==> config.mk <==
export PLATFORM = ihp-sg13g2
export DESIGN_NAME = uart_tx_arbiter
export DESIGN_NICKNAME = d
export VERILOG_FILES = /design/src/rtl/uart_arb_pkg.sv /design/src/rtl/uart_tx_arbiter_rr_pick.sv /design/src/rtl/uart_tx_arbiter.sv
export SDC_FILE = /design/constraint.sdc
export NUM_CORES = 1
export LEC_CHECK = 0
export BUFFER_PORTS_ARGS = -buffer_cell sg13g2_buf_2
export CAP_MARGIN = 20
export CORE_MARGIN = 30
export CORE_UTILIZATION = 40
export DETAILED_ROUTE_END_ITERATION = 10
export GPL_TIMING_DRIVEN = 0
export PLACE_DENSITY_LB_ADDON = 0.12
export SYNTH_ARGS = -nofsm -noshare
export SYNTH_HDL_FRONTEND = slang
export SYNTH_HIERARCHICAL = 1
export SYNTH_SLANG_ARGS = --single-unit
==> constraint.sdc <==
create_clock -name clk -period 1.2 [get_ports clk]
set_input_delay 0.18 -clock clk [delete_from_list [all_inputs] [get_ports clk]]
set_output_delay 0.18 -clock clk [all_outputs]
set_load 0.02 [all_outputs]
==> src/rtl/uart_arb_pkg.sv <==
// uart_arb_pkg: shared types and helpers for the UART transmit arbiter.
//    arb_state_t : arbiter FSM states
//    HDR_MARKER  : tag byte base, present only with UART_TX_ARB_ID_HDR_EN
//    grant_w()   : index width for n items, clog2(n) with a floor of 1
package uart_arb_pkg;

   typedef enum logic [1:0] {
      IDLE   = 2'd0,
`ifdef UART_TX_ARB_ID_HDR_EN
      HDR    = 2'd1,
`endif
      STREAM = 2'd2
   } arb_state_t;

`ifdef UART_TX_ARB_ID_HDR_EN
   localparam logic [7:0] HDR_MARKER = 8'hF0;
`endif

   function automatic int grant_w(input int n);
      return (n > 1) ? $clog2(n) : 1;
   endfunction

endpackage

==> src/rtl/uart_tx_arbiter_rr_pick.sv <==
// rr_pick: combinational round-robin priority select.
// Ports:
//    i_req     : request vector, one bit per requester
//    i_ptr     : search start index (highest priority this round)
//    o_any_req : at least one request is set
//    o_pick    : first set request at or after i_ptr, wrapping
module rr_pick
   import uart_arb_pkg::*;
#(
   parameter int NUM_REQ = 4
) (
   input  logic [NUM_REQ-1:0]           i_req,
   input  logic [grant_w(NUM_REQ)-1:0]  i_ptr,
   output logic                         o_any_req,
   output logic [grant_w(NUM_REQ)-1:0]  o_pick
);

   localparam int GW = grant_w(NUM_REQ);

   // Walk offsets from farthest to nearest so the nearest set request wins.
   always_comb begin
      o_any_req = |i_req;
      o_pick    = '0;
      for (int k = NUM_REQ - 1; k >= 0; k--) begin
         if (i_req[(int'(i_ptr) + k) % NUM_REQ]) begin
            o_pick = GW'((int'(i_ptr) + k) % NUM_REQ);
         end
      end
   end

endmodule

==> src/rtl/uart_tx_arbiter.sv <==
// uart_tx_arbiter: packet-level round-robin arbiter sharing one UART transmit
// channel among NUM_REQ byte-stream requesters. A grant is held from the first
// byte to req_last; a watchdog revokes a grant whose requester stalls
// mid-packet for TIMEOUT cycles.
// Optional build macro UART_TX_ARB_ID_HDR_EN: prefix every packet with one
// tag byte 0xF0 | grant_id.
// Ports:
//    clk, rst_n     : clock; asynchronous reset, asserted high
//    i_req_valid    : per-requester byte valid
//    i_req_data     : per-requester byte, requester i at [i*DATA_BIT +: DATA_BIT]
//    i_req_last     : final byte of packet, qualified by i_req_valid
//    o_req_ready    : per-requester accept
//    o_tx_valid     : to UART tx_valid
//    o_tx_data      : to UART tx_data
//    i_tx_ready     : from UART tx_ready
//    o_grant_id     : current or last granted requester
//    o_busy         : grant held (state other than IDLE)
//    o_timeout_err  : one-cycle pulse on watchdog revoke
//
// state  | meaning
// IDLE   | no grant; arbitrate, one bubble cycle, no transfers
// HDR    | send tag byte for the new grant (UART_TX_ARB_ID_HDR_EN only)
// STREAM | pass granted requester through until req_last or watchdog
module uart_tx_arbiter
   import uart_arb_pkg::*;
#(
   parameter int NUM_REQ  = 4,
   parameter int DATA_BIT = 8,
   parameter int TIMEOUT  = 100000
) (
   input  logic                          clk,
   input  logic                          rst_n,
   input  logic [NUM_REQ-1:0]            i_req_valid,
   input  logic [NUM_REQ*DATA_BIT-1:0]   i_req_data,
   input  logic [NUM_REQ-1:0]            i_req_last,
   output logic [NUM_REQ-1:0]            o_req_ready,
   output logic                          o_tx_valid,
   output logic [DATA_BIT-1:0]           o_tx_data,
   input  logic                          i_tx_ready,
   output logic [grant_w(NUM_REQ)-1:0]   o_grant_id,
   output logic                          o_busy,
   output logic                          o_timeout_err
);

   localparam int GW = grant_w(NUM_REQ);
   // Counter only ever needs to reach TIMEOUT-1.
   localparam int CW = grant_w(TIMEOUT);

   arb_state_t        r_state;
   arb_state_t        w_state_nxt;
   logic [GW-1:0]     r_rr_ptr;
   logic [GW-1:0]     r_grant_id;
   logic [CW-1:0]     r_wd_cnt;
   logic              r_timeout_err;

   logic              w_any_req;
   logic [GW-1:0]     w_pick;
   logic              w_g_valid;
   logic              w_g_last;
   logic [DATA_BIT-1:0] w_g_data;
   logic [GW-1:0]     w_next_ptr;
   logic              w_pkt_done;
   logic              w_wd_fire;

   rr_pick #(
      .NUM_REQ (NUM_REQ)
   ) u_rr_pick (
      .i_req     (i_req_valid),
      .i_ptr     (r_rr_ptr),
      .o_any_req (w_any_req),
      .o_pick    (w_pick)
   );

   assign w_g_valid  = i_req_valid[r_grant_id];
   assign w_g_last   = i_req_last[r_grant_id];
   assign w_g_data   = i_req_data[int'(r_grant_id)*DATA_BIT +: DATA_BIT];
   // Explicit wrap so non-power-of-two NUM_REQ is handled.
   assign w_next_ptr = (r_grant_id == GW'(NUM_REQ - 1)) ? '0 : r_grant_id + 1'b1;

   always_ff @(posedge clk or posedge rst_n) begin
      if (rst_n) begin
         r_state <= IDLE;
      end else begin
         r_state <= w_state_nxt;
      end
   end

   always_comb begin
      w_state_nxt = r_state;
      o_tx_valid  = 1'b0;
      o_tx_data   = '0;
      o_req_ready = '0;
      w_pkt_done  = 1'b0;
      w_wd_fire   = 1'b0;
      case (r_state)
         IDLE: begin
            if (w_any_req) begin
`ifdef UART_TX_ARB_ID_HDR_EN
               w_state_nxt = HDR;
`else
               w_state_nxt = STREAM;
`endif
            end
         end
`ifdef UART_TX_ARB_ID_HDR_EN
         HDR: begin
            o_tx_valid = 1'b1;
            o_tx_data  = DATA_BIT'(HDR_MARKER) | DATA_BIT'(r_grant_id);
            if (i_tx_ready) begin
               w_state_nxt = STREAM;
            end
         end
`endif
         STREAM: begin
            o_tx_valid              = w_g_valid;
            o_tx_data               = w_g_data;
            o_req_ready[r_grant_id] = i_tx_ready;
            if (w_g_valid && i_tx_ready && w_g_last) begin
               w_pkt_done  = 1'b1;
               w_state_nxt = IDLE;
            end else if (!w_g_valid && (r_wd_cnt == CW'(TIMEOUT - 1))) begin
               w_wd_fire   = 1'b1;
               w_state_nxt = IDLE;
            end
         end
         default: begin
            w_state_nxt = IDLE;
         end
      endcase
   end

   always_ff @(posedge clk or posedge rst_n) begin
      if (rst_n) begin
         r_rr_ptr      <= '0;
         r_grant_id    <= '0;
         r_wd_cnt      <= '0;
         r_timeout_err <= 1'b0;
      end else begin
         r_timeout_err <= w_wd_fire;
         if ((r_state == IDLE) && w_any_req) begin
            r_grant_id <= w_pick;
         end
         if (w_pkt_done || w_wd_fire) begin
            r_rr_ptr <= w_next_ptr;
         end
         // Only idle STREAM cycles with no state change accumulate; a
         // tx_ready stall keeps req_valid high and so never counts.
         if ((r_state != STREAM) || (w_state_nxt != STREAM) || w_g_valid) begin
            r_wd_cnt <= '0;
         end else begin
            r_wd_cnt <= r_wd_cnt + 1'b1;
         end
      end
   end

   assign o_grant_id    = r_grant_id;
   assign o_busy        = (r_state != IDLE);
   assign o_timeout_err = r_timeout_err;

endmodule

# Word level (Yosys, flattened, before mapping)
# Index checks and enable logic that the tools add are counted.
[word_totals] reg_bits=24 out_inout_bits=17
[classes] addsub=5 magnitude_cmp=6 eq_ne=5 shift=1 n_mux=35 bitwise=4 n_reduce_logical=15
[op_table] op="$shiftx 32x6->8" count=1
[op_table] op="$add 17x1->17 const B" count=1
[op_table] op="$eq 17x17->1 const B" count=1
[op_table] op="$mux 17" count=1
[op_table] op="$mux 1" count=16
[op_table] op="$mux 2" count=8
[op_table] op="$bmux 1 s2" count=6
[op_table] op="$lt 3x4->1 const B" count=3
[op_table] op="$mux 8" count=1
[op_table] op="$lt 2x3->1 const B" count=2
[op_table] op="$reduce_or 2->1" count=3
[op_table] op="$logic_and 1x1->1" count=5
[op_table] op="$add 2x1->2 const B" count=2
[op_table] op="$add 2x2->2 const B" count=2
[op_table] op="$and 4x4->4" count=1
[op_table] op="$eq 2x2->1 const B" count=2
[op_table] op="$mux 4" count=1
[op_table] op="$ne 2x2->1 const B" count=2
[op_table] op="$pmux 2 s2" count=1
[op_table] op="$reduce_or 4->1" count=1
[op_table] op="$and 1x1->1 const A" count=3
[op_table] op="$logic_or 1x1->1" count=3
[op_table] op="$demux 1 s2" count=1
[op_table] op="$ge 2x1->1 const B" count=1
[op_table] op="3 further kinds" count=3

# Longest topological paths before layout
# Gate-level depths: netlist of the first run.
[depth] word_depth=11 mapped_depth=7 depth_no_buf=5

# By module
# Netlist of the first run, hierarchy kept.
[by_module_without_submodules] mod="uart_tx_arbiter" n_inst=1 cells_per_inst=133 area_per_inst_um2=2547.4 seq_area_each_um2=1126.7
[by_module_without_submodules] mod="rr_pick" n_inst=1 cells_per_inst=14 area_per_inst_um2=132.5 seq_area_each_um2=0.0

# Worst setup path before layout of the first run
# Ideal clock, no wire load.
[synth_path] path_kind="register to register" start="register r_grant_id[1] (netlist: o_grant_id[1])" end="register r_rr_ptr[1]" setup_ns=0.118 arrival_time_ns=1.061 required_time_ns=1.082 slack_ns=0.020 stages_incl_launch_ff=7 n_path_buf=1 cell_sequence="dfrbpq_1 -> buf_8 -> mux4_1 -> nand2b_2 -> nor4_2 -> a21oi_2 -> mux2_1"
[synth_via] elab_chain_cells=8 word_cells_on_any_way=17
[synth_lines] item="start: declaration" line_no="uart_tx_arbiter.sv:52" source="logic [GW-1:0] r_grant_id;"
[synth_lines] item="start signal: assignment" line_no="uart_tx_arbiter.sv:141" source="r_grant_id <= w_pick;"
[synth_lines] item="$bmux 1 s2" line_no="uart_tx_arbiter.sv:74" source="assign w_g_valid = i_req_valid[r_grant_id];"
[synth_lines] item="$mux 1 (implied by the code)" line_no="uart_tx_arbiter.sv:74"
[synth_lines] item="$logic_not 1->1" line_no="uart_tx_arbiter.sv:121" source="end else if (!w_g_valid && (r_wd_cnt == CW'(TIMEOUT - 1))) begin"
[synth_lines] item="$logic_and 1x1->1" line_no="uart_tx_arbiter.sv:121"
[synth_lines] item="$mux 1" line_no="uart_tx_arbiter.sv:121"
[synth_lines] item="$mux 1 *" line_no="uart_tx_arbiter.sv:118" source="if (w_g_valid && i_tx_ready && w_g_last) begin"
[synth_lines] item="$mux 1 *" line_no="uart_tx_arbiter.sv:95" source="case (r_state)"
[synth_lines] item="via w_wd_fire" line_no="uart_tx_arbiter.sv:63" source="logic w_wd_fire;"
[synth_lines] item="$logic_or 1x1->1 *" line_no="uart_tx_arbiter.sv:143" source="if (w_pkt_done || w_wd_fire) begin"
[synth_lines] item="end signal: assignment" line_no="uart_tx_arbiter.sv:144" source="r_rr_ptr <= w_next_ptr;"
[synth_lines] item="end: declaration" line_no="uart_tx_arbiter.sv:51" source="logic [GW-1:0] r_rr_ptr;"
# Mark *: on every way through the listed nets, which the timed path passes. The rest lies on a longest branch. The select of a mux whose other input is x is not followed.
# A chain may end at the register's enable or synchronous reset.

# Worst setup path in the final report of the first run
[layout_path] start="register r_wd_cnt[0]" end="register r_rr_ptr[0]"
[layout_via] elab_chain_cells=6
[layout_lines] item="start: declaration" line_no="uart_tx_arbiter.sv:53" source="logic [CW-1:0] r_wd_cnt;"
[layout_lines] item="start signal: assignment" line_no="uart_tx_arbiter.sv:151" source="r_wd_cnt <= r_wd_cnt + 1'b1;"
[layout_lines] item="$eq 17x17->1" line_no="uart_tx_arbiter.sv:121"
[layout_lines] item="$logic_and 1x1->1" line_no="uart_tx_arbiter.sv:121"
[layout_lines] item="$mux 1" line_no="uart_tx_arbiter.sv:121"
[layout_lines] item="$mux 1" line_no="uart_tx_arbiter.sv:118"
[layout_lines] item="$mux 1" line_no="uart_tx_arbiter.sv:95"
[layout_lines] item="via w_wd_fire" line_no="uart_tx_arbiter.sv:63"
[layout_lines] item="$logic_or 1x1->1" line_no="uart_tx_arbiter.sv:143"
# The timed path passes the listed nets, and every way through them passes these cells.

==> metrics.cfg, run 1 <==
[power]
total_leakage_power_nw = 200
p_per_area_mw_per_mm2 = 904
p_total_w = 0.00333
ir_drop_uv = 6530

[synth]
synth_compound_area_share_pct = 3.93
yosysTopAreaCell = dfrbpq_1
syn_inst = 147
synth-simple-area-share_pct = 23.4
synth_top_area_share_pct = 42.0
yosysWarnings = 4
ys_types = 29
synthTopCellsByArea = dfrbpq_1, mux4_1, xor2_1, nor2_1, and2_1
synth_fp_nets = 190
synth_area_sq_mm = 0.00268
syn_area_per_cell_sq_um = 18.2
ys_seq_area_share_pct = 42.0
synth_xor_area_share_pct = 9.21
synth_mux_area_share_pct = 16.2
synth_comb_area_leader = simple AND/OR/NAND/NOR gates
ys_seq_elements = 23

[job]
cap_violations = 0

[placement]
gp_congestion = 0.610
dpl.hpwl_um = 5850
place_inst = 216
place.port_buffers = 59

[global_route]
antenna_found_initial = 0
grt_overflow = 0
grt_use_total_pct = 4.78
grt_first_pass_wirelength_um = 10500
grt_max_degree = 9
grt_pass1_vias = 1495

[sta]
setup_viol = 0
drv_fanout = 0
slew_headroom_pct = 90.4
finalCritPeriodShare_pct = 97.8
final_hold_viol_count = 0
finClkSkew_ns = 0.00439
rsz0062_at_grt = yes
slew_violations = 0
fin_setup_tns_ns = 0
fmaxAchievable_mhz = 852
finalCriticalPeriod_ns = 1.17
tightest_slew_ns = 0.240

[clock_network]
cts_tree = built
htree_levels = 2
clockRootBuffer = buf_4
cts_buffer_depth = 2
hold_buffers = 0
insertion_delay_ns = 0.19
path_clk_slew_ns = 0.05
cts_sinks = 23
cts_buffers = 5

[routing]
first_pass_iters = 4
wl_per_cell_um = 30.1
first_iter_violations = 80
drc = 0
num_vias = 1380
drt_wl_total_um = 7120
viasPerCell = 5.82
ant_nets = 0

[floorplan]
start_util_pct = 41.4
design.core.area_sq_mm = 0.00648
n_tap_cell = 0
die_x_um = 142
die_area_sq_mm = 0.0201
chipHeight_um = 142
pin_count = 60
num_rows = 21

[worst_setup_path]
critPathRequiredTime_ns = 1.28
crit_path_end_kind = flop
crit_fanout = 3
worstPathArrival_ns = 1.26
startpoint_type = flop
crit_type = flop to flop

[final_layout]
final_nets = 281
drive_gt1_share_pct = 40.9
fill_cells = 362
layout.cells.non_filler = 237
syn_to_final_growth_pct = 37.6
multi_input_area_sq_mm = 0.00144
diodes = 0
seqCellArea_sq_mm = 0.00114

[run_status]
status = finished, final reports clean

[worst_hold_path]
hp-class = input pin to flop

[kinds of logic (layout without fill, tap and decap cells)]
logic type | count (synthesis) | count (layout)
xor gates and xnor gates | 17 | 17
and+or+nand+nor | 69 | 69
buffers and inverters | 15 | 105
DFF | 23 | 23
muxes | 13 | 13
AOI/OAI and AO/OA | 10 | 10
[placed cells by master, fill, tap and decap left out, types with 3 or more instances in the layout]
cell type and n:
buf_2 63, buf_1 18, dfrbpq_1 16, nor2_1 15, xor2_1 11, mux4_1 10
and2_1 10, nand2_1 9, buf_8 8, inv_1 8, nand3_1 7, dfrbpq_2 7
xnor2_1 6, buf_4 6, nor2b_1 5, nor2_2 5, a21oi_1 5, nand4_1 4
mux2_1 3, nor3_1 3
[flip-flops by register name, summed over array words and instances (netlist names)]
register	flops
o_grant_id	2
r_state	1
r_rr_ptr	2
r_wd_cnt	17
o_timeout_err	1
[through the flow]
step                      utilization [%]  hold slack, ns  setup WS (ns)  cell area, sq um
after floorplan                         -           0.277         0.0204              2680
after global placement               49.6           0.300        -0.0418              3220
after detailed placement             50.8           0.308         -0.462              3290
after CTS                            55.4           0.236        0.00217              3590
after global routing                 56.9           0.255        -0.0378              3690
final                                56.9           0.244         0.0259              3690
[synthesized netlist by cell type (all sizes together)]
master / n
buf: 8
or4: 1
mux2: 3
nand3: 7
xor2: 11
nor3: 3
or2: 1
nor4: 1
a221oi: 1
and4: 3
nand2b: 3
a21o: 1
nor2b: 5
and2: 11
dfrbpq: 23
o21ai: 2
and3: 1
mux4: 10
xnor2: 6
a21oi: 6
nor2: 20
nand2: 9
nand4: 4
inv: 7
[timing repair]
| action | CTS | global route |
|---|---|---|
| pin swaps | 9 | 8 |
| gates cloned | 0 | 0 |
| setup endpoints to repair | 34 | 26 |
| setup buffers | 14 | 7 |
| resized for setup | 33 | 11 |
[critical path, stage by stage (launching register included)]
cell and delay (ns):
dfrbpq_2 0.20, and4_1 0.18, nand4_1 0.17, buf_1 0.12, nor4_2 0.17, a21oi_2 0.08
mux2_1 0.14
[power by group]
group,switching (W),internal [W]
registers,0.0000846,0.00120
logic,0.000715,0.00101
clock network,0.000170,0.000156
[final timing paths]
check / startpoint / end / slack, ns / depth (start not counted)
setup / recovery: r_wd_cnt[0] / r_rr_ptr[0] / 0.03 / 6
hold / removal: i_tx_ready / r_state[1] / 0.24 / 4
setup reg to reg: r_wd_cnt[0] / r_rr_ptr[0] / 0.03 / 6
hold reg to reg: r_wd_cnt[0] / r_wd_cnt[0] / 0.33 / 2
max in group asynchronous: rst_n / r_wd_cnt[1] / 0.56 / 4
min in group asynchronous: rst_n / r_wd_cnt[8] / 0.34 / 3
[cell type report]
| cell class | instances | area share (%) |
|---|---|---|
| clock inverter | 1 | 0.148 |
| buffer | 4 | 2.17 |
| sequential | 23 | 30.9 |
| timing repair buffer | 88 | 24.9 |
| multi-input combinational | 109 | 38.9 |
| inverter | 7 | 1.03 |
| clock buffer | 5 | 1.97 |
[per-layer routing]
metal,share of wire [%],global-route usage (%),up-vias,wire length [um]
Metal2,47,10.3,625,3330
Metal4,1.8,0,0,125
Metal3,51,8.95,37,3670
Metal5,0,0,-,0
Metal1,-,-,718,-
Power figures use the tool's default switching activity.
==> run 2: changes to the inputs <==
--- a/config.mk
+++ b/config.mk
@@ -12,6 +12,7 @@
 export DETAILED_ROUTE_END_ITERATION = 10
 export GPL_TIMING_DRIVEN = 0
 export PLACE_DENSITY_LB_ADDON = 0.12
+export RECOVER_POWER = 100
 export SYNTH_ARGS = -nofsm -noshare
 export SYNTH_HDL_FRONTEND = slang
 export SYNTH_HIERARCHICAL = 1
==> metrics.cfg, run 2 (synthesized netlist as in run 1, its figures left out) <==
[routing]
first_pass_iters = 4  ; unchanged
drc = 0  ; unchanged
viasPerCell = 5.81  ; -0.29%
drt_wl_total_um = 7120  ; about the same
first_iter_violations = 84  ; +5.0%
wl_per_cell_um = 30.0  ; about the same
num_vias = 1376  ; -0.29%
ant_nets = 0  ; unchanged

[clock_network]
cts_buffer_depth = 2  ; unchanged
htree_levels = 2  ; unchanged
hold_buffers = 0  ; unchanged
clockRootBuffer = buf_4
path_clk_slew_ns = 0.05  ; about the same
cts_buffers = 5  ; unchanged
insertion_delay_ns = 0.19  ; about the same
cts_sinks = 23  ; unchanged
cts_tree = built

[sta]
rsz0062_at_grt = yes
slew_violations = 0  ; unchanged
drv_fanout = 0  ; unchanged
final_hold_viol_count = 0  ; unchanged
slew_headroom_pct = 90.4  ; unchanged
finalCritPeriodShare_pct = 97.8  ; about the same
fmaxAchievable_mhz = 852  ; about the same
finClkSkew_ns = 0.00439  ; unchanged
setup_ws_ns = 0.0261  ; +0.000165 ns
tightest_slew_ns = 0.240  ; unchanged
setup_viol = 0  ; unchanged
finalCriticalPeriod_ns = 1.17  ; -0.000165 ns

[power]
p_per_area_mw_per_mm2 = 905  ; about the same
p_total_w = 0.00333  ; -0.18%
ir_drop_uv = 6530  ; about the same
total_leakage_power_nw = 200  ; -0.16%

[worst_setup_path]
critical_path.slowest_cell = dfrbpq_2
crit_chain = and4_1 > nand4_1 > buf_1 > nor4_2 > a21oi_2 > mux2_1
startpoint_type = flop
rr_endpoint = r_rr_ptr[0]
rr_startpoint = r_wd_cnt[0]
max_stage_delay_ns = 0.20  ; about the same
crit_path_end_kind = flop
critPathRequiredTime_ns = 1.28  ; about the same
worstPathArrival_ns = 1.26  ; about the same
r2r_slack_ns = 0.03  ; about the same
reg2regPathDepth = 6  ; unchanged
crit_fanout = 3  ; unchanged
crit_type = flop to flop

[floorplan]
design.core.area_sq_mm = 0.00648  ; unchanged
n_tap_cell = 0  ; unchanged
start_util_pct = 41.4  ; unchanged
num_rows = 21  ; unchanged
pin_count = 60  ; unchanged
die_x_um = 142  ; unchanged
chipHeight_um = 142  ; unchanged
die_area_sq_mm = 0.0201  ; unchanged

[job]
cap_violations = 0  ; unchanged

[global_route]
grt_pass1_vias = 1495  ; unchanged
grt_use_total_pct = 4.78  ; unchanged
grt_overflow = 0  ; unchanged
antenna_found_initial = 0  ; unchanged
grt_max_degree = 9  ; unchanged
grt_first_pass_wirelength_um = 10500  ; unchanged

[placement]
place.port_buffers = 59  ; unchanged
dpl.hpwl_um = 5850  ; unchanged
gp_congestion = 0.610  ; unchanged
pre_cts_ws_ns = -0.462  ; unchanged
place_inst = 216  ; unchanged

[final_layout]
final_nets = 281  ; unchanged
syn_to_final_growth_pct = 37.3
layout_commonest_cell = buf_2
drive_gt1_share_pct = 39.2  ; -1.7 points
largest-register = r_wd_cnt
layout.cells.non_filler = 237  ; unchanged
diodes = 0  ; unchanged
largest_register_ffs = 17  ; unchanged
mostFrequentLayoutCells = buf_2, buf_1, dfrbpq_1

[worst_hold_path]
min_delay_path_depth = 4  ; unchanged
hp-start = i_tx_ready
hp-class = input pin to flop
min_to = r_state[1]

[run_status]
status = finished, final reports clean

[run 2: changes by cell type in the layout (fill, tap and decap cells not counted)]
cell	delta
buf_2	-4
buf_1	+4
[run 2: worst max path at each step]
stage	start	end	slack, ns	cells after the start
floorplan	o_grant_id[1]	r_rr_ptr[1]	0.02	6
global placement	o_grant_id[0]	o_tx_data[6]	-0.04	5
detailed placement	r_wd_cnt[0]	r_wd_cnt[12]	-0.46	9
CTS	o_grant_id[1]	r_wd_cnt[12]	0.002	8
global route	r_wd_cnt[0]	r_rr_ptr[0]	-0.04	6
finish	r_wd_cnt[0]	r_rr_ptr[0]	0.03	6
[run 2: stage by stage]
stage          hold slack, ns  area, sq um  util, %  setup TNS (ns)
3_5_place_dp            0.308         3290     50.8           -6.94
2_1_floorplan           0.277         2680        -               0
6_report                0.244         3680     56.8               0
4_1_cts                 0.236         3590     55.4               0
3_3_place_gp            0.300         3220     49.6          -0.553
5_1_grt                 0.255         3680     56.8          -0.104
[run 2: what timing repair did]
item,in CTS,in global routing
endpoints found under the setup margin,34,26
pin swaps,9,8
cloned,0,0
setup buffers,14,7
resized for setup,33,11
[run 2: power breakdown]
group | internal [W] | switching, W | total (W)
Combinational | 0.00100 | 0.000716 | 0.00172
Sequential | 0.00120 | 0.0000844 | 0.00129
Clock | 0.000156 | 0.000170 | 0.000326
[run 2: final cells by class]
class | instances | area, sq um
Clock inverter | 1 | 5.44
Multi-Input combinational cell | 109 | 1440
Sequential cell | 23 | 1140
Buffer | 4 | 79.8
Timing Repair Buffer | 88 | 909
Fill cell | 364 | 2800
Inverter | 7 | 38.1
Clock buffer | 5 | 72.6
[run 2: per-layer routing]
| layer | wire length (um) | track usage, % | part of all wire, % | vias to the layer above |
|---|---|---|---|---|
| Metal5 | 0 | 0 | 0 | - |
| Metal4 | 132 | 0 | 1.9 | 0 |
| Metal3 | 3680 | 8.95 | 52 | 34 |
| Metal2 | 3310 | 10.3 | 46 | 625 |
| Metal1 | - | - | - | 717 |
[run 2: critical path: cells and delay by family (launching register included)]
family | cells | cell delay (ns)
simple gates | 3 | 0.52
flops | 1 | 0.20
mux | 1 | 0.14
buf+inv | 1 | 0.12
compound gates | 1 | 0.08
==> run 3: changes to the inputs <==
==> constraint.sdc (replaced) <==
create_clock -name clk -period 1.2 [get_ports clk]
set_input_delay 0.18 -clock clk [delete_from_list [all_inputs] [get_ports clk]]
set_output_delay 0.18 -clock clk [all_outputs]
set_load 0.01 [all_outputs]
==> metrics.cfg, run 3 (synthesized netlist as in run 1, its figures left out) <==
[sta]
slew_violations = 0  ; unchanged
finClkSkew_ns = 0.00417  ; -0.000213 ns
setup_ws_ns = 0.0196  ; -0.00644 ns
slew_headroom_pct = 90.5  ; +0.095 points
drv_fanout = 0  ; unchanged
fmaxAchievable_mhz = 847  ; -0.55%
finalCriticalPeriod_ns = 1.18  ; +0.00644 ns
setup_viol = 0  ; unchanged
tightest_slew_ns = 0.238  ; -0.00238 ns
final_hold_viol_count = 0  ; unchanged
finalCritPeriodShare_pct = 98.4  ; +0.54 points
rsz0062_at_grt = yes

[placement]
dpl-instance-area_sq_mm = 0.00329  ; unchanged
place_inst = 216  ; unchanged
pre_cts_ws_ns = -0.462  ; unchanged
place.port_buffers = 59  ; unchanged
gp_congestion = 0.610  ; unchanged
dpl.hpwl_um = 5850  ; unchanged

[worst_setup_path]
crit_type = flop to flop
crit_buf_inv = 1  ; unchanged
max_stage_delay_ns = 0.25  ; +0.05 ns
crit_chain = mux4_1 > nand2b_2 > buf_1 > nor4_2 > a21oi_2 > mux2_1
critPathRequiredTime_ns = 1.28  ; about the same
crit_fanout = 6  ; +3
critPathTopFamily = multiplexers
worstPathArrival_ns = 1.26  ; about the same
critical_path.slowest_cell = mux4_1
startpoint_type = flop
crit_path_end_kind = flop

[floorplan]
pin_count = 60  ; unchanged
n_tap_cell = 0  ; unchanged
start_util_pct = 41.4  ; unchanged
chipHeight_um = 142  ; unchanged
num_rows = 21  ; unchanged
die_x_um = 142  ; unchanged
die_area_sq_mm = 0.0201  ; unchanged
design.core.area_sq_mm = 0.00648  ; unchanged

[routing]
drc = 0  ; unchanged
wl_per_cell_um = 29.8  ; -0.81%
num_vias = 1385  ; +0.65%
viasPerCell = 5.82  ; +0.23%
first_iter_violations = 88  ; +4.8%
ant_nets = 0  ; unchanged
first_pass_iters = 4  ; unchanged
drt_wl_total_um = 7090  ; -0.39%

[power]
p_total_w = 0.00315  ; -5.4%
p_per_area_mw_per_mm2 = 867  ; -4.2%
total_leakage_power_nw = 200  ; about the same
ir_drop_uv = 6160  ; -5.7%

[final_layout]
largest_register_ffs = 17  ; unchanged
mostFrequentLayoutCells = buf_2, buf_1, nor2_1
fin_area_sq_mm = 0.00363  ; -1.3%
diodes = 0  ; unchanged
layout_commonest_cell = buf_2
layout.cells.non_filler = 238  ; +0.42%
final_nets = 282  ; +0.36%
syn_to_final_growth_pct = 35.5
fin_util_pct = 56.1  ; -0.73 points
largest-register = r_wd_cnt
drive_gt1_share_pct = 36.6  ; -2.7 points

[global_route]
antenna_found_initial = 0  ; unchanged
grt_first_pass_wirelength_um = 10400  ; -0.82%
grt_max_degree = 9  ; unchanged
grt_pass1_vias = 1484  ; -0.74%
grt_use_total_pct = 4.75  ; -0.030 points
grt_overflow = 0  ; unchanged

[worst_hold_path]
hp-class = input pin to flop

[clock_network]
cts_buffers = 5  ; unchanged
insertion_delay_ns = 0.19  ; about the same
cts_sinks = 23  ; unchanged
cts_buffer_depth = 2  ; unchanged
htree_levels = 2  ; unchanged
path_clk_slew_ns = 0.05  ; about the same
clockRootBuffer = buf_4
cts_tree = built

[job]
cap_violations = 0  ; unchanged

[run_status]
status = finished, final reports clean

## run 3: repair_timing
| item | CTS | global route |
|---|---|---|
| setup endpoints to repair | 33 | 26 |
| resized for setup | 32 | 6 |
| hold buffers | 0 | 0 |
| setup buffers | 12 | 8 |
| pin swaps | 9 | 4 |
## run 3: worst paths after layout
path	start	to	slack (ns)	depth (start not counted)
hold / removal	i_tx_ready	r_state[1]	0.25	4
setup reg to reg	o_grant_id[1]	r_rr_ptr[1]	0.02	6
max in group asynchronous	rst_n	r_wd_cnt[1]	0.56	4
setup / recovery	o_grant_id[1]	r_rr_ptr[1]	0.02	6
hold reg to reg	r_wd_cnt[0]	r_wd_cnt[0]	0.34	2
min in group asynchronous	rst_n	r_wd_cnt[8]	0.34	3
## run 3: power breakdown
part	total (W)	internal, W	switching, W
combinational	0.00155	0.000920	0.000625
clock	0.000321	0.000156	0.000165
sequential	0.00128	0.00120	0.0000798
## run 3: cell type report
| cell class | instances | area, sq um |
|---|---|---|
| fillers | 369 | 2840 |
| multi-input cells | 109 | 1430 |
| flip-flops and latches | 23 | 1140 |
| repair buffers | 89 | 878 |
| clock buffers | 5 | 72.6 |
| plain buffers | 4 | 63.5 |
| inverters | 7 | 38.1 |
| clock inverters | 1 | 5.44 |
## run 3: worst register-to-register path, stage delays in order, from the launching register on
cell and delay (ns):
dfrbpq_2 0.23, mux4_1 0.26, nand2b_2 0.11, buf_1 0.08, nor4_2 0.18, a21oi_2 0.08, mux2_1 0.14
## run 3: layer usage
layer	GRT usage [%]	vias up	wire, um
Metal1	-	723	-
Metal2	10.2	632	3350
Metal3	8.90	30	3640
Metal4	0	0	108
Metal5	0	-	0
## run 3: stage by stage
step | hold slack [ns] | setup TNS [ns]
finish | 0.254 | 0
floorplan | 0.277 | 0
global placement | 0.300 | -0.472
CTS | 0.236 | -0.0192
global route | 0.253 | -0.359
detailed placement | 0.308 | -6.85
